File: src/rtl/ula_pkg.sv
// ula_pkg: shared constants and types for the ula_seq16 slice-sequenced ALU.
//   NIB_W      : width of one ALU slice (4 bits)
//   mode_e     : op_m encoding (LOGIC / ARITH)
//   S_*        : op_s encodings for logic and arithmetic operations
//   state_e    : controller FSM states (IDLE / RUN / DONE)
package ula_pkg;

  localparam int unsigned NIB_W = 4;

  typedef enum logic {
    LOGIC = 1'b0,
    ARITH = 1'b1
  } mode_e;

  // Logic operations (op_m = LOGIC)
  localparam logic [3:0] S_AND  = 4'h0;
  localparam logic [3:0] S_OR   = 4'h1;
  localparam logic [3:0] S_XOR  = 4'h2;
  localparam logic [3:0] S_NAND = 4'h3;
  localparam logic [3:0] S_NOR  = 4'h4;
  localparam logic [3:0] S_XNOR = 4'h5;
  localparam logic [3:0] S_NOTA = 4'h6;
  localparam logic [3:0] S_NOTB = 4'h7;

  // Arithmetic operations (op_m = ARITH)
  localparam logic [3:0] S_ADD  = 4'h0;
  localparam logic [3:0] S_SUB  = 4'h1;
  localparam logic [3:0] S_RSUB = 4'h2;
  localparam logic [3:0] S_INCA = 4'h3;
  localparam logic [3:0] S_DECA = 4'h4;
  localparam logic [3:0] S_INCB = 4'h5;
  localparam logic [3:0] S_DECB = 4'h6;

  typedef enum logic [1:0] {
    IDLE = 2'd0,
    RUN  = 2'd1,
    DONE = 2'd2
  } state_e;

endpackage

File: src/rtl/ula_seq16_if.sv
// ula_seq16_if: request/result bundle between a requester and ula_seq16.
//   master : drives start, op_m, op_s, op_a, op_b, cin; observes results
//   slave  : the ALU controller side
//   start/op_* /cin : operation request (sampled when the ALU is idle)
//   busy/done       : status; done is a one-cycle completion pulse
//   result/cout/equal : registered operation outputs
// Optional ULA_SEQ16_FLAGS_EN adds zero (result == 0) and neg (result MSB).
interface ula_seq16_if #(
  parameter int unsigned NIBBLES = 4
);
  localparam int unsigned W = 4 * NIBBLES;

  logic         start;
  logic         op_m;
  logic [3:0]   op_s;
  logic [W-1:0] op_a;
  logic [W-1:0] op_b;
  logic         cin;
  logic         busy;
  logic         done;
  logic [W-1:0] result;
  logic         cout;
  logic         equal;
`ifdef ULA_SEQ16_FLAGS_EN
  logic         zero;
  logic         neg;
`endif

  modport master (
    output start, op_m, op_s, op_a, op_b, cin,
`ifdef ULA_SEQ16_FLAGS_EN
    input  zero, neg,
`endif
    input  busy, done, result, cout, equal
  );

  modport slave (
    input  start, op_m, op_s, op_a, op_b, cin,
`ifdef ULA_SEQ16_FLAGS_EN
    output zero, neg,
`endif
    output busy, done, result, cout, equal
  );

endinterface

File: src/rtl/ula_nibble_slice.sv
// ula_nibble_slice: purely combinational 4-bit ALU slice.
//   a, b : nibble operands      m  : mode (LOGIC / ARITH)
//   s    : operation select     ci : carry-in (add) or borrow-in (sub)
//   f    : nibble result        co : carry-out or borrow-out
//   eq   : a == b
// Only logic ops and add/sub/reverse-sub are handled here; all other
// selects produce f = 0, co = 0.
module ula_nibble_slice
  import ula_pkg::*;
(
  input  logic [3:0] a,
  input  logic [3:0] b,
  input  logic       m,
  input  logic [3:0] s,
  input  logic       ci,
  output logic [3:0] f,
  output logic       co,
  output logic       eq
);

  logic [4:0] tmp;

  always_comb begin
    f   = '0;
    co  = 1'b0;
    tmp = '0;
    if (m == ARITH) begin
      // 5-bit arithmetic: bit 4 is the carry for add and the borrow
      // (result went negative) for the subtracts.
      case (s)
        S_ADD:   tmp = {1'b0, a} + {1'b0, b} + {4'b0, ci};
        S_SUB:   tmp = {1'b0, a} - {1'b0, b} - {4'b0, ci};
        S_RSUB:  tmp = {1'b0, b} - {1'b0, a} - {4'b0, ci};
        default: tmp = '0;
      endcase
      f  = tmp[3:0];
      co = tmp[4];
    end else begin
      case (s)
        S_AND:   f = a & b;
        S_OR:    f = a | b;
        S_XOR:   f = a ^ b;
        S_NAND:  f = ~(a & b);
        S_NOR:   f = ~(a | b);
        S_XNOR:  f = ~(a ^ b);
        S_NOTA:  f = ~a;
        S_NOTB:  f = ~b;
        default: f = '0;
      endcase
    end
  end

  assign eq = (a == b);

endmodule

File: src/rtl/ula_seq16.sv
// ula_seq16: W-bit ALU (W = 4*NIBBLES) built by running one 4-bit slice
// over the operands, least-significant nibble first, one nibble per cycle.
//   clk, rst_n : clock, asynchronous active-low reset
//   bus        : ula_seq16_if slave port (request in, registered results out)
// Optional ULA_SEQ16_FLAGS_EN adds registered zero/neg result flags.
module ula_seq16
  import ula_pkg::*;
#(
  parameter int unsigned NIBBLES = 4
) (
  input  logic clk,
  input  logic rst_n,
  ula_seq16_if.slave bus
);

  localparam int unsigned W  = NIB_W * NIBBLES;
  localparam int unsigned IW = (NIBBLES > 1) ? $clog2(NIBBLES) : 1;
  localparam logic [IW-1:0] LAST = IW'(NIBBLES - 1);

  state_e        state_q, state_d;
  logic [IW-1:0] idx_q, idx_d;
  logic          m_q, m_d;
  logic [3:0]    s_q, s_d;
  logic          za_q, za_d, zb_q, zb_d;
  logic [W-1:0]  a_q, a_d, b_q, b_d;
  logic          carry_q, carry_d;
  logic          eq_q, eq_d;
  logic [W-1:0]  acc_q, acc_d;
  logic [W-1:0]  result_q, result_d;
  logic          cout_q, cout_d;
  logic          equal_q, equal_d;
  logic          busy_q, busy_d;
  logic          done_q, done_d;
`ifdef ULA_SEQ16_FLAGS_EN
  logic          zero_q, zero_d;
  logic          neg_q, neg_d;
`endif

  logic [3:0] map_s;
  logic       map_za, map_zb, map_ci;
  logic [3:0] nib_a, nib_b, slice_f;
  logic       slice_co, slice_eq, nib_eq;

  // Inc/dec become add/sub against a masked (zero) operand with carry-in 1.
  // B+1 = 0+B+1 and B-1 = B-0-1 (reverse subtract), so B stays in the b
  // lane and only a masking flag is stored, keeping the original operands
  // intact for the equality accumulation.
  always_comb begin
    map_s  = bus.op_s;
    map_za = 1'b0;
    map_zb = 1'b0;
    map_ci = bus.cin;
    if (bus.op_m == ARITH) begin
      case (bus.op_s)
        S_INCA:  begin map_s = S_ADD;  map_zb = 1'b1; map_ci = 1'b1; end
        S_DECA:  begin map_s = S_SUB;  map_zb = 1'b1; map_ci = 1'b1; end
        S_INCB:  begin map_s = S_ADD;  map_za = 1'b1; map_ci = 1'b1; end
        S_DECB:  begin map_s = S_RSUB; map_za = 1'b1; map_ci = 1'b1; end
        default: ;
      endcase
    end else begin
      map_ci = 1'b0;
    end
  end

  assign nib_a = za_q ? '0 : a_q[NIB_W-1:0];
  assign nib_b = zb_q ? '0 : b_q[NIB_W-1:0];

  ula_nibble_slice u_slice (
    .a  (nib_a),
    .b  (nib_b),
    .m  (m_q),
    .s  (s_q),
    .ci (carry_q),
    .f  (slice_f),
    .co (slice_co),
    .eq (slice_eq)
  );

  // With a lane masked the slice compares against zero, so equality of the
  // original operands is taken directly in that case.
  assign nib_eq = (za_q | zb_q) ? (a_q[NIB_W-1:0] == b_q[NIB_W-1:0]) : slice_eq;

  always_comb begin
    state_d  = state_q;
    idx_d    = idx_q;
    m_d      = m_q;
    s_d      = s_q;
    za_d     = za_q;
    zb_d     = zb_q;
    a_d      = a_q;
    b_d      = b_q;
    carry_d  = carry_q;
    eq_d     = eq_q;
    acc_d    = acc_q;
    result_d = result_q;
    cout_d   = cout_q;
    equal_d  = equal_q;
`ifdef ULA_SEQ16_FLAGS_EN
    zero_d   = zero_q;
    neg_d    = neg_q;
`endif
    case (state_q)
      IDLE: begin
        if (bus.start) begin
          state_d = RUN;
          idx_d   = '0;
          m_d     = bus.op_m;
          s_d     = map_s;
          za_d    = map_za;
          zb_d    = map_zb;
          a_d     = bus.op_a;
          b_d     = bus.op_b;
          carry_d = map_ci;
          eq_d    = 1'b1;
          acc_d   = '0;
        end
      end
      RUN: begin
        a_d     = a_q >> NIB_W;
        b_d     = b_q >> NIB_W;
        carry_d = slice_co;
        eq_d    = eq_q & nib_eq;
        acc_d   = {slice_f, acc_q[W-1:NIB_W]};
        idx_d   = idx_q + 1'b1;
        if (idx_q == LAST) begin
          state_d  = DONE;
          idx_d    = '0;
          result_d = acc_d;
          cout_d   = slice_co;
          equal_d  = eq_d;
`ifdef ULA_SEQ16_FLAGS_EN
          zero_d   = (acc_d == '0);
          neg_d    = acc_d[W-1];
`endif
        end
      end
      DONE:    state_d = IDLE;
      default: state_d = IDLE;
    endcase
    busy_d = (state_d != IDLE);
    done_d = (state_d == DONE);
  end

  always_ff @(posedge clk or negedge rst_n) begin
    if (!rst_n) begin
      state_q  <= IDLE;
      idx_q    <= '0;
      m_q      <= 1'b0;
      s_q      <= '0;
      za_q     <= 1'b0;
      zb_q     <= 1'b0;
      a_q      <= '0;
      b_q      <= '0;
      carry_q  <= 1'b0;
      eq_q     <= 1'b0;
      acc_q    <= '0;
      result_q <= '0;
      cout_q   <= 1'b0;
      equal_q  <= 1'b0;
      busy_q   <= 1'b0;
      done_q   <= 1'b0;
`ifdef ULA_SEQ16_FLAGS_EN
      zero_q   <= 1'b0;
      neg_q    <= 1'b0;
`endif
    end else begin
      state_q  <= state_d;
      idx_q    <= idx_d;
      m_q      <= m_d;
      s_q      <= s_d;
      za_q     <= za_d;
      zb_q     <= zb_d;
      a_q      <= a_d;
      b_q      <= b_d;
      carry_q  <= carry_d;
      eq_q     <= eq_d;
      acc_q    <= acc_d;
      result_q <= result_d;
      cout_q   <= cout_d;
      equal_q  <= equal_d;
      busy_q   <= busy_d;
      done_q   <= done_d;
`ifdef ULA_SEQ16_FLAGS_EN
      zero_q   <= zero_d;
      neg_q    <= neg_d;
`endif
    end
  end

  assign bus.busy   = busy_q;
  assign bus.done   = done_q;
  assign bus.result = result_q;
  assign bus.cout   = cout_q;
  assign bus.equal  = equal_q;
`ifdef ULA_SEQ16_FLAGS_EN
  assign bus.zero   = zero_q;
  assign bus.neg    = neg_q;
`endif

endmodule

File: src/flat_wrapper.sv
// flat-port wrapper written by rule: the top's interface ports become plain ports
module ula_seq16_flat import ula_pkg::*;
#(
  parameter int unsigned NIBBLES = 4
)
  (clk, rst_n, bus_start, bus_op_m, bus_op_s, bus_op_a, bus_op_b, bus_cin, bus_busy, bus_done, bus_result, bus_cout, bus_equal);
  ula_seq16_if #(.NIBBLES(NIBBLES)) bus_i ();
  input  logic clk;
  input  logic rst_n;
  input wire logic [$bits(bus_i.start)-1:0] bus_start;
  input wire logic [$bits(bus_i.op_m)-1:0] bus_op_m;
  input wire logic [$bits(bus_i.op_s)-1:0] bus_op_s;
  input wire logic [$bits(bus_i.op_a)-1:0] bus_op_a;
  input wire logic [$bits(bus_i.op_b)-1:0] bus_op_b;
  input wire logic [$bits(bus_i.cin)-1:0] bus_cin;
  output wire logic [$bits(bus_i.busy)-1:0] bus_busy;
  output wire logic [$bits(bus_i.done)-1:0] bus_done;
  output wire logic [$bits(bus_i.result)-1:0] bus_result;
  output wire logic [$bits(bus_i.cout)-1:0] bus_cout;
  output wire logic [$bits(bus_i.equal)-1:0] bus_equal;
  assign bus_i.start = bus_start;
  assign bus_i.op_m = bus_op_m;
  assign bus_i.op_s = bus_op_s;
  assign bus_i.op_a = bus_op_a;
  assign bus_i.op_b = bus_op_b;
  assign bus_i.cin = bus_cin;
  assign bus_busy = bus_i.busy;
  assign bus_done = bus_i.done;
  assign bus_result = bus_i.result;
  assign bus_cout = bus_i.cout;
  assign bus_equal = bus_i.equal;
  ula_seq16 #(.NIBBLES(NIBBLES)) u_core (.clk(clk), .rst_n(rst_n), .bus(bus_i));
endmodule
File: config.mk
export PLATFORM = asap7
export DESIGN_NAME = ula_seq16_flat
export DESIGN_NICKNAME = d
export VERILOG_FILES = /design/src/rtl/ula_pkg.sv /design/src/rtl/ula_seq16_if.sv /design/src/rtl/ula_nibble_slice.sv /design/src/rtl/ula_seq16.sv /design/src/flat_wrapper.sv
export SDC_FILE = /design/constraint.sdc
export NUM_CORES = 1
export LEC_CHECK = 0
export BUFFER_PORTS_ARGS = -buffer_cell BUFx2_ASAP7_75t_R
export CORE_MARGIN = 2
export CORE_UTILIZATION = 45
export CORNER = BC
export DETAILED_ROUTE_END_ITERATION = 7
export PLACE_DENSITY = 0.69
export SYNTH_ARGS = -nofsm -noshare
export SYNTH_HDL_FRONTEND = slang
export SYNTH_SLANG_ARGS = --single-unit
File: constraint.sdc
# times in ps, capacitances in fF
create_clock -name clk -period 240 [get_ports clk]
set_clock_uncertainty 20 [all_clocks]
set_input_delay 48 -clock clk [delete_from_list [all_inputs] [get_ports clk]]
set_output_delay 48 -clock clk [all_outputs]
set_load 2 [all_outputs]
## Word level (Yosys, flattened, before mapping)

Index checks and enable logic that the tools add are counted.

| storage, ports and cells | value |
|---|---|
| word-level logic and storage cells | 92 |
| bits in registers | 81 |
| input port bits | 41 |
| output and inout bits | 20 |

| cells by class | value |
|---|---|
| equality and inequality tests | 17 |
| bitwise gates (word level) | 10 |
| muxes and demuxes | 31 |
| reduce and logical (&&, ||, !) cells | 11 |
| $add $sub $neg | 7 |

Operator list:

| cell | count |
|---|---|
| $pmux W16 S2 | 3 |
| $mux W16 | 3 |
| $pmux W4 S8 | 1 |
| $eq A4 B3 Y1 const B | 7 |
| $not A4 Y4 | 5 |
| $mux W4 | 4 |
| $pmux W5 S3 | 1 |
| $eq A4 B2 Y1 const B | 3 |
| $pmux W4 S3 | 1 |
| $mux W1 | 10 |
| $sub A4 B4 Y5 | 2 |
| $sub A5 B1 Y5 | 2 |
| $eq A4 B4 Y1 | 2 |
| $mux W2 | 4 |
| $pmux W2 S2 | 2 |
| $reduce_and A2 Y1 | 3 |
| $reduce_or A2 Y1 | 3 |
| $add A4 B4 Y5 | 1 |
| $add A5 B1 Y5 | 1 |
| $and A4 B4 Y4 | 1 |
| $eq A2 B2 Y1 const B | 2 |
| $eq A4 B1 Y1 const B | 1 |
| $logic_not A4 Y1 | 1 |
| $or A4 B4 Y4 | 1 |
| other kinds (10) | 12 |

## Logic depth before layout (Yosys ltp)

Gate-level depths: netlist of the first run.

| logic depth | value |
|---|---|
| word-level depth | 6 |
| depth in mapped cells | 11 |
| depth with buffers taken out | 11 |

## By module

From an unflattened synthesis of the first run, not the netlist that was laid out.

| unflattened totals | value |
|---|---|
| cell total of the unflattened synthesis | 439 |
| area total of the unflattened synthesis | 64.108 um2 |

Modules (own cells, without submodules):

| module | cells each | sequential area each (um2) | instances | area each (um2) |
|---|---|---|---|---|
| ula_seq16 | 320 | 28.810 | 1 | 51.220 |
| ula_nibble_slice | 119 | 0.000 | 1 | 12.889 |

## Worst setup path after synthesis of the first run

No wires, ideal clock.

| timing path | value |
|---|---|
| path kind | register -> register |
| start | register u_core.b_q[0] |
| end | register u_core.cout_q (netlist: u_core.bus.cout) |
| data required time | 214.4 ps |
| buffers on the path | 0 |
| period minus slack after synthesis | 271.4 ps |
| setup slack | -31.4 ps |
| stages on the path, launching flop included | 12 |
| arrival | 245.8 ps |
| library setup time | 5.6 ps |
| path through | DFFASRHQNx1 INVx1 AND2x2 MAJx2 FAx1 INVx1 FAx1 INVx1 MAJx2 AO32x1 OR4x1 AO22x1 |

| between the ends | value |
|---|---|
| word-level cells in the longest chain between the ends | 5 |
| elaborated cells on any way between the ends | 9 |
| classes of those cells | 6 x add/sub; 3 x mux |

Ends and longest elaborated chain:

| what | line | source |
|---|---|---|
| from (decl) | ula_seq16.sv:25 | `logic [W-1:0] a_q, a_d, b_q, b_d;` |
| from (signal assigned) | ula_seq16.sv:154 | `b_q <= '0;` |
| from (signal assigned) | ula_seq16.sv:175 | `b_q <= b_d;` |
| $mux W4 (*) | ula_seq16.sv:67 | `assign nib_b = zb_q ? '0 : b_q[NIB_W-1:0];` |
| $sub A4 B4 Y5 (tied with other cells) | ula_nibble_slice.sv:33 | `S_RSUB: tmp = {1'b0, b} - {1'b0, a} - {4'b0, ci};` |
| $sub A5 B1 Y5 (tied with other cells) | ula_nibble_slice.sv:33 |  |
| $pmux W5 S3 (*) | ula_nibble_slice.sv:30 | `case (s)` |
| $mux W1 (*) | ula_nibble_slice.sv:27 | `if (m == ARITH) begin` |
| to (signal assigned) | ula_seq16.sv:180 | `cout_q <= cout_d;` |
| to (decl) | ula_seq16.sv:30 | `logic cout_q, cout_d;` |

Mark *: on every way between the ends. The rest lies on a longest branch, timed or not.
A chain may end at the register's enable or synchronous reset.

## Final worst setup path of the first run

| timing path | value |
|---|---|
| start | register u_core.a_q[0] |
| end | register u_core.cout_q (netlist: u_core.bus.cout) |

| between the ends | value |
|---|---|
| word-level cells in the longest chain between the ends | 5 |
| elaborated cells on any way between the ends | 9 |
| classes of those cells | 6 x add/sub; 3 x mux |

Ends and longest elaborated chain:

| what | line | source |
|---|---|---|
| from (decl) | ula_seq16.sv:25 |  |
| from (signal assigned) | ula_seq16.sv:153 | `a_q <= '0;` |
| from (signal assigned) | ula_seq16.sv:174 | `a_q <= a_d;` |
| $mux W4 (*) | ula_seq16.sv:66 | `assign nib_a = za_q ? '0 : a_q[NIB_W-1:0];` |
| $sub A4 B4 Y5 (tied with other cells) | ula_nibble_slice.sv:33 |  |
| $sub A5 B1 Y5 (tied with other cells) | ula_nibble_slice.sv:33 |  |
| $pmux W5 S3 (*) | ula_nibble_slice.sv:30 |  |
| $mux W1 (*) | ula_nibble_slice.sv:27 |  |

Marked as above.

==> flow_summary.ini, run 1 <==
[setup_path]
cpLargestDelayFamily = adder cells
crit_arrival_ps = 288
crit_fanout = 2
critPathCaptureType = flip-flop
crit_type = flip-flop to flip-flop
cp.required_ps = 263
path_buf_inv = 3
cp_slowest_cell = DFFASRHQNx1
worstPathCellList = INVx2, AND2x4, MAJx2, FAx1, INVx1, FAx1, INVx1, MAJx2, AO32x1, OR4x1, AO22x1
startpoint_type = flip-flop
max_stage_delay_ps = 47

[yosys]
ys_types = 44
async_flop_share_pct = 100.0
synthesis.area_um2 = 64.76
yosysWarnings = 1
ys_seq_area_share_pct = 44.48
syn_inst = 444
ys_ff_latch = 76
ys.flop_type = DFFASRHQNx1
syn_avg_cell_area_um2 = 0.1459

[timing]
finalHoldViolCount = 0
drv_slew = 0
tightest_slew_ps = 102.1
whs_ps = 0.1526
fmax_mhz = 3776
rsz0062_at_grt = yes
fin_crit_sh_pct = 110.3
worst_slack_ps = -24.83
period_needed_ps = 264.8
relSlewSlack_pct = 68.09
setup_tns_ps = -128.0
setup_viol = 8

[finish]
area_growth_pct = 24.07
nNetsFinal = 669
mostFrequentLayoutCell = BUFx2
fin_cells = 715
design_area_um2 = 80.35
drive_gt1_share_pct = 40.22
final_util_pct = 57.99
layout_common_cells = 79 x BUFx2, 76 x DFFASRHQNx1, 76 x TIEHIx1, 59 x INVx1, 40 x NAND2x1
antenna_cells = 0

[detailed_routing]
via_per_inst = 6.594
drtAntennaViolNets = 0
drt-pass1-iter-count = 4
drt_iter0_markers = 131
route.detailed.drc = 0
totalWireLength_um = 1373
avgRoutedWirePerCell_um = 1.920
routed-via-count = 4715

[clock_tree]
clock_path_buffers = 2
cts_tree = done
clk_latency_ps = 48
cts_buffers = 9
path_clk_slew_ps = 17
cts_sinks = 76
root_buffer = BUFx4
htree_levels = 3

[power_and_ir_drop]
sequentialPowerShare_pct = 28.9
power_density_nw_per_um2 = 42530
switching_power_w = 0.001411
combPwrFrac_pct = 61.5
netSwitchingFraction_pct = 41.28
pwr-share-clk_pct = 9.6
ir_drop_mv = 10.71
intPower_w = 0.002007
p_leak_nw = 38.84

[global_route]
grt_pass1_wl_um = 2230
grt_pass1_vias = 4500
gr-total-overflow = 0
grt_max_degree = 52
grtUsageTotal_pct = 6.615

[placed_design]
dp_cells = 680
placed_area_um2 = 76.97
hpwl_um = 1061
io_buffers = 60
place.gp.congestion = 0.5903

[die]
rows = 43
die_x_um = 16.00
core_region_area_um2 = 138.6
die_h_um = 16.00
die-area_um2 = 255.9
start_util_pct = 46.74
io_pins = 61

[job]
cap_viol_max_count = 0

[run_status]
violations = setup timing
status = finished, violations left

[worst_hold_path]
min_path_type = input port to async pin
## per-stage QoR
step / worst slack (ps) / total power (W)
2_1_floorplan: -27.01 / 0.002673
3_3_place_gp: -21.49 / 0.003068
3_5_place_dp: -22.86 / 0.003095
4_1_cts: -24.27 / 0.003428
5_1_grt: -31.18 / 0.003556
6_report: -24.83 / 0.003417
## power groups by stage
stage               clock network, W  registers [W]  logic, W
floorplan                          0       0.000967   0.00171
global placement                   0       0.000996   0.00207
detailed placement                 0        0.00100   0.00209
CTS                         0.000334       0.000987   0.00211
global route                0.000349        0.00100   0.00220
finish                      0.000329       0.000987   0.00210
## layout make-up
| cell class | instances | area [um2] |
|---|---|---|
| clock buffer | 12 | 1.400 |
| sequential | 76 | 28.81 |
| tap | 86 | 2.508 |
| inverter | 67 | 3.091 |
| clock inverter | 4 | 0.5686 |
| tie | 76 | 3.324 |
| fill | 724 | 58.20 |
| multi-input combinational | 274 | 30.88 |
| timing repair buffer | 120 | 9.769 |
## flip-flops by register name, indices dropped and copies added, names as in the netlist, 2 cells and up
name and cells:
u_core.b_q 16, u_core.s_q 4, u_core.acc_q 12, u_core.bus.result 16, u_core.idx_q 2, u_core.a_q 16
## cells in the mapped netlist, types with 2 or more instances
master | number | share of area [%]
AND3x1 | 8 | 1.1
DFFASRHQNx1 | 76 | 44
INVx2 | 4 | 0.36
NOR2x1 | 5 | 0.68
AND2x2 | 17 | 2.3
AO221x1 | 7 | 1.6
AOI21x1 | 24 | 4.3
OAI21x1 | 9 | 1.6
NAND2x1 | 41 | 5.5
OR2x2 | 6 | 0.81
XNOR2x2 | 6 | 1.5
AND4x2 | 2 | 0.36
AO21x1 | 21 | 2.8
NAND2x2 | 2 | 0.45
OA211x2 | 37 | 6.7
AO31x2 | 2 | 0.72
AND4x1 | 4 | 0.63
MAJx2 | 7 | 1.4
OAI22x1 | 9 | 2.0
BUFx3 | 2 | 0.27
FAx1 | 4 | 1.3
AOI22x1 | 3 | 0.68
AO32x1 | 5 | 0.90
AO22x1 | 12 | 2.4
OR4x1 | 4 | 0.63
OA21x2 | 20 | 3.2
BUFx6f | 3 | 0.68
INVx1 | 61 | 4.1
OR3x1 | 8 | 1.1
BUFx2 | 21 | 2.4
## per-layer routing
| layer | vias to the layer above | wire [um] | share of wire, % | track usage [%] |
|---|---|---|---|---|
| M1 | 1815 | - | - | - |
| M2 | 2614 | 504 | 37 | 13.93 |
| M3 | 248 | 668 | 49 | 13.02 |
| M4 | 38 | 152 | 11 | 3.153 |
| M5 | 0 | 47 | 3.4 | 2.288 |
| M6 | 0 | 0 | 0 | 0 |
| M7 | - | 0 | 0 | 0 |
## worst min-delay path, stage by stage
cell and delay, ps:
BUFx2 10, BUFx2 13, BUFx6f 20
## worst paths after layout
path / from / to / slack (ps) / cells after the start
max in group asynchronous: rst_n / u_core.a_q[5]$_DFFE_PN0P_ / 164 / 3
max: u_core.a_q[0]$_DFFE_PN0P_ / u_core.bus.cout$_DFFE_PN0P_ / -25 / 11
min reg2reg: u_core.acc_q[13]$_DFFE_PN0P_ / u_core.acc_q[9]$_DFFE_PN0P_ / 18 / 1
min in group clk: bus_op_m / u_core.m_q$_DFFE_PN0P_ / 5 / 3
max reg2reg: u_core.a_q[0]$_DFFE_PN0P_ / u_core.bus.cout$_DFFE_PN0P_ / -25 / 11
min: rst_n / u_core.bus.result[11]$_DFFE_PN0P_ / 0.2 / 3
## cells by family (layout without fill, tap and decap cells)
family | Yosys count | in the layout | share of synthesized area [%]
AOI/OAI and AO/OA | 155 | 155 | 28.55
and+or+nand+nor | 101 | 101 | 14.43
buffers and inverters | 93 | 203 | 8.037
DFF | 76 | 76 | 44.48
adders and majority gates | 11 | 11 | 2.679
xor gates and xnor gates | 7 | 7 | 1.756
other | 1 | 76 | 0.06754
## timing repair
| action | CTS | global route |
|---|---|---|
| setup buffers | 1 | 0 |
| hold endpoints to repair | 55 | 2 |
| resized for setup | 0 | 1 |
| endpoints found under the setup margin | 8 | 8 |
| pin swaps | 3 | 1 |
| hold buffers | 16 | 2 |
Note: power is estimated with default switching activity, not from simulation.
==> inputs of run 2 (changes only) <==
ABC_AREA = 1   (was not set)
==> flow_summary.ini, run 2 <==
[job]
cap_viol_max_count = 0

[setup_path]
crit_fanout = 3
crit_arrival_ps = 278
crit_type = flip-flop to flip-flop
cp.required_ps = 255
critPathCaptureType = flip-flop
startpoint_type = flip-flop

[placed_design]
place.gp.congestion = 0.5859
placed_area_um2 = 80.22
io_buffers = 60
hpwl_um = 1164
dp_cells = 761

[global_route]
grt_pass1_wl_um = 2350
grtUsageTotal_pct = 6.878
grt_pass1_vias = 4803
gr-total-overflow = 0
grt_max_degree = 47

[timing]
rsz0062_at_grt = yes
fin_crit_sh_pct = 109.7
relSlewSlack_pct = 73.67
worst_slack_ps = -23.20
whs_ps = 4.018
fmax_mhz = 3799
finalHoldViolCount = 0
drv_slew = 0
tightest_slew_ps = 84.26
setup_viol = 7
period_needed_ps = 263.2

[yosys]
synth_area_leaders = DFFASRHQNx1 43%, AO21x1 9.6%, NAND2x1 7.6%, INVx1 5.9%, OAI21x1 4.3%
synth_top_area_share_pct = 42.52
syn_avg_cell_area_um2 = 0.1308
synth_commonest_cells = 91 x INVx1, 76 x DFFASRHQNx1, 74 x AO21x1
syn_inst = 518
yosysMostFrequentCell = INVx1
ys_types = 35
async_flop_share_pct = 100.0
synth_top_area_cell = DFFASRHQNx1
synthesis.area_um2 = 67.75
ys_ff_latch = 76
yosysWarnings = 1
ys.flop_type = DFFASRHQNx1
ys_seq_area_share_pct = 42.52

[die]
rows = 44
die-area_um2 = 264.7
die_x_um = 16.27
die_h_um = 16.27
core_region_area_um2 = 145.0
io_pins = 61
start_util_pct = 46.73

[detailed_routing]
avgRoutedWirePerCell_um = 1.853
routed-via-count = 5173
drtAntennaViolNets = 0
drt_iter0_markers = 124
route.detailed.drc = 0
drt-pass1-iter-count = 4
via_per_inst = 6.499
totalWireLength_um = 1475

[finish]
design_area_um2 = 83.69
nNetsFinal = 748
area_growth_pct = 23.52
final_util_pct = 57.72
mostFrequentLayoutCell = INVx1
drive_gt1_share_pct = 29.24
fin_cells = 796
layout_common_cells = 90 x INVx1, 76 x DFFASRHQNx1, 76 x TIEHIx1, 74 x AO21x1, 73 x BUFx2
antenna_cells = 0

[power_and_ir_drop]
power_density_nw_per_um2 = 39820
netSwitchingFraction_pct = 45.14
sequentialPowerShare_pct = 25.9
total_power_w = 0.003332
combPwrFrac_pct = 64.5
ir_drop_mv = 8.630
p_leak_nw = 40.06
switching_power_w = 0.001504
pwr-share-clk_pct = 9.6
intPower_w = 0.001828

[worst_hold_path]
min_path_type = input port to async pin

[clock_tree]
cts_tree = done
path_clk_slew_ps = 19
htree_levels = 3
clk_latency_ps = 49
cts_sinks = 76
root_buffer = BUFx4
clock_path_buffers = 2
cts_buffers = 9

[run_status]
violations = setup timing
status = finished, violations left
## run 2: changes by cell type after synthesis, moves of 13 or more
cell     delta
OA211x2    -13
NOR2x1     +26
OAI21x1    +16
INVx1      +30
NAND2x1    +18
OA21x2     -15
AO21x1     +53
## run 2: final timing paths
path                                             startpoint                            to  slack [ps]  cells after the start
worst max-delay path              u_core.b_q[0]$_DFFE_PN0P_  u_core.acc_q[14]$_DFFE_PN0P_         -23                     12
min in group clk                               bus_op_b[13]    u_core.b_q[13]$_DFFE_PN0P_           4                      3
worst max register to register    u_core.b_q[0]$_DFFE_PN0P_  u_core.acc_q[14]$_DFFE_PN0P_         -23                     12
worst min register to register  u_core.acc_q[5]$_DFFE_PN0P_   u_core.acc_q[5]$_DFFE_PN0P_          27                      2
max in group asynchronous                             rst_n    u_core.a_q[15]$_DFFE_PN0P_         171                      3
worst min-delay path                                  rst_n   u_core.acc_q[5]$_DFFE_PN0P_           4                      3
## run 2: timing repair
action	4_1_cts	5_1_grt
setup endpoints to repair	8	8
endpoints found under the hold margin	26	1
setup buffers	5	2
pin swaps	10	9
resized for setup	1	2
hold buffers	12	1
## run 2: final cells by class
class,count,area [um2]
inverter,101,4.666
tie,76,3.324
clock inverter,6,0.7582
timing repair buffer,123,9.929
clock buffer,10,1.152
tap,88,2.566
fill,788,61.29
multi-input combinational,316,32.48
sequential,76,28.81
## run 2: critical path, stage by stage, from the launching register on
cell and delay [ps]:
DFFASRHQNx1 44, INVx1 11, NAND2x1 16, NOR2x1 12, AO21x1 20, FAx1 17, INVx1 12, FAx1 42
OAI21x1 14, AOI21x1 10, NAND2x1 10, NAND2x1 11, OAI21x1 10
## run 2: per-stage QoR
step | TNS [ps] | setup slack, ps
6_report | -106.1 | -23.20
5_1_grt | -185.5 | -34.05
4_1_cts | -107.0 | -22.14
3_5_place_dp | -121.0 | -24.04
3_3_place_gp | -91.78 | -20.01
2_1_floorplan | -162.2 | -32.21
## run 2: routing by layer
layer,part of all wire [%],vias up,global-route usage (%),routed length [um]
M6,0,0,0,0
M5,2.9,0,1.854,43
M3,50,321,14.18,744
M7,0,-,0,0
M2,36,2816,14.61,524
M4,11,47,2.717,163
M1,-,1989,-,-
## run 2: logic make-up (layout without fill, tap and decap cells)
kind of cell	count (synthesis)	in the layout	synth area share, %
buffers and inverters	125	240	9.641
XOR/XNOR	1	1	0.2367
other	1	76	0.06456
AO/OA/AOI/OAI	173	173	26.81
adder cells (fa/ha/maj)	8	8	1.980
flip-flops	76	76	42.52
AND/OR/NAND/NOR	134	134	18.74
## run 2: power by group through the flow
stage / logic (W) / registers (W) / clock network, W
2_1_floorplan: 0.00170 / 0.000874 / 0
3_3_place_gp: 0.00208 / 0.000873 / 0
3_5_place_dp: 0.00211 / 0.000876 / 0
4_1_cts: 0.00214 / 0.000863 / 0.000325
5_1_grt: 0.00225 / 0.000872 / 0.000341
6_report: 0.00215 / 0.000862 / 0.000322
==> inputs of run 3 (changes only) <==
PLACE_DENSITY = 0.72   (was 0.69)
==> flow_summary.ini, run 3 (synthesized netlist as in run 2, its figures left out) <==
[setup_path]
crit_type = flip-flop to flip-flop
cp_slowest_cell = DFFASRHQNx1
max_stage_delay_ps = 45
crit_arrival_ps = 282
crit_top_cell = NAND2x1
critPathCaptureType = flip-flop
rrSetupSlack_ps = -28
crit_fanout = 3
cp.required_ps = 254
worstPathCellList = INVx1, NAND2x1, NOR2x1, AO21x1, FAx1, INVx1, FAx1, OAI21x1, AOI21x1, NAND2x1, NAND2x1, OAI21x1
startpoint_type = flip-flop

[clock_tree]
clk_latency_ps = 49
path_clk_slew_ps = 19
cts_sinks = 76
clock_path_buffers = 2
cts_buffers = 9
root_buffer = BUFx4
cts_tree = done
htree_levels = 3

[detailed_routing]
drt-pass1-iter-count = 4
avgRoutedWirePerCell_um = 1.885
via_per_inst = 6.617
drtAntennaViolNets = 0
routed-via-count = 5247
totalWireLength_um = 1495
route.detailed.drc = 0
drt_iter0_markers = 194

[global_route]
grt_max_degree = 47
grt_pass1_vias = 4992
grtUsagem2_pct = 14.47
grt_busiest_layer = M3
grtUsageTotal_pct = 7.073
grt_pass1_wl_um = 2446
m4_usage_pct = 2.939
grtUsagem3_pct = 14.89
gr-total-overflow = 0

[die]
die-area_um2 = 264.7
io_pins = 61
core_region_area_um2 = 145.0
die_h_um = 16.27
start_util_pct = 46.73
rows = 44
die_x_um = 16.27

[timing]
setup_viol = 8
finalHoldViolCount = 0
period_needed_ps = 268.3
setup_tns_ps = -144.6
worst_slack_ps = -28.28
fmax_mhz = 3727
relSlewSlack_pct = 68.93
rsz0062_at_grt = yes
fin_crit_sh_pct = 111.8
drv_slew = 0
tightest_slew_ps = 99.43

[power_and_ir_drop]
power_density_nw_per_um2 = 39880
ir_drop_mv = 8.953
p_leak_nw = 39.79
total_power_w = 0.003316

[placed_design]
io_buffers = 60
placed_area_um2 = 80.31
dp_cells = 762
hpwl_um = 1171
place.gp.congestion = 0.5898
post-place-ws_ps = -25.78

[worst_hold_path]
min_path_type = input port to flip-flop

[finish]
mostFrequentLayoutCell = INVx1
fin_cells = 793
layout_common_cells = 90 x INVx1, 76 x DFFASRHQNx1, 76 x TIEHIx1, 74 x AO21x1, 74 x BUFx2
nNetsFinal = 745
design_area_um2 = 83.14
antenna_cells = 0
drive_gt1_share_pct = 28.94
area_growth_pct = 22.70

[run_status]
status = finished, violations left
violations = setup timing

[job]
cap_viol_max_count = 0
[run 3: cell count changes in the layout (fill, tap and decap cells not counted)]
cell	delta
BUFx2	+1
BUFx3	-1
BUFx6f	-1
CKINVDCx6p67	-1
INVx2	+1
INVx3	-4
INVx4	+1
INVx5	+1
[run 3: final timing paths]
check,from,endpoint,depth (start not counted)
worst max-delay path,u_core.b_q[0]$_DFFE_PN0P_,u_core.bus.result[14]$_DFFE_PN0P_,12
worst min-delay path,bus_op_s[2],u_core.s_q[2]$_DFFE_PN0P_,3
worst max register to register,u_core.b_q[0]$_DFFE_PN0P_,u_core.bus.result[14]$_DFFE_PN0P_,12
worst min register to register,u_core.b_q[13]$_DFFE_PN0P_,u_core.b_q[13]$_DFFE_PN0P_,2
max in group asynchronous,rst_n,u_core.s_q[2]$_DFFE_PN0P_,3
min in group asynchronous,rst_n,u_core.acc_q[9]$_DFFE_PN0P_,3
[run 3: layer usage]
layer | vias up | wire (um)
M1 | 1983 | -
M2 | 2887 | 514
M3 | 318 | 766
M4 | 59 | 158
M5 | 0 | 55
M6 | 0 | 0
M7 | - | 0
[run 3: worst max-delay path: cells and delay by family (launching register included)]
kind | cells | cell delay [ps]
buf+inv | 2 | 24
fa+ha+maj | 2 | 59
compound gates | 4 | 54
simple gates | 4 | 49
flops | 1 | 45
[run 3: stage by stage]
step | hold WS [ps] | utilization [%]
finish | 3.834 | 57.34
global route | 1.892 | 57.34
CTS | 2.432 | 57.27
detailed placement | 25.78 | 55.39
global placement | 25.47 | 55.39
floorplan | 11.10 | -
[run 3: what timing repair did]
item	4_1_cts	5_1_grt
hold buffers	12	0
pin swaps	9	3
setup buffers	2	1
endpoints found under the hold margin	27	0
cloned	0	0
gates resized for setup	0	1
endpoints found under the setup margin	8	8
[run 3: final cells by class]
| type | instances | area (um2) |
|---|---|---|
| fillers | 759 | 61.85 |
| multi-input cells | 316 | 32.48 |
| flip-flops and latches | 76 | 28.81 |
| repair buffers | 120 | 9.623 |
| inverters | 101 | 4.651 |
| tie cells | 76 | 3.324 |
| well taps | 88 | 2.566 |
| clock buffers | 12 | 1.298 |
| clock inverters | 4 | 0.3791 |
[run 3: report_power, final]
part	internal [W]	switching (W)
sequential	0.000747	0.000116
combinational	0.000934	0.00120
clock	0.000140	0.000177
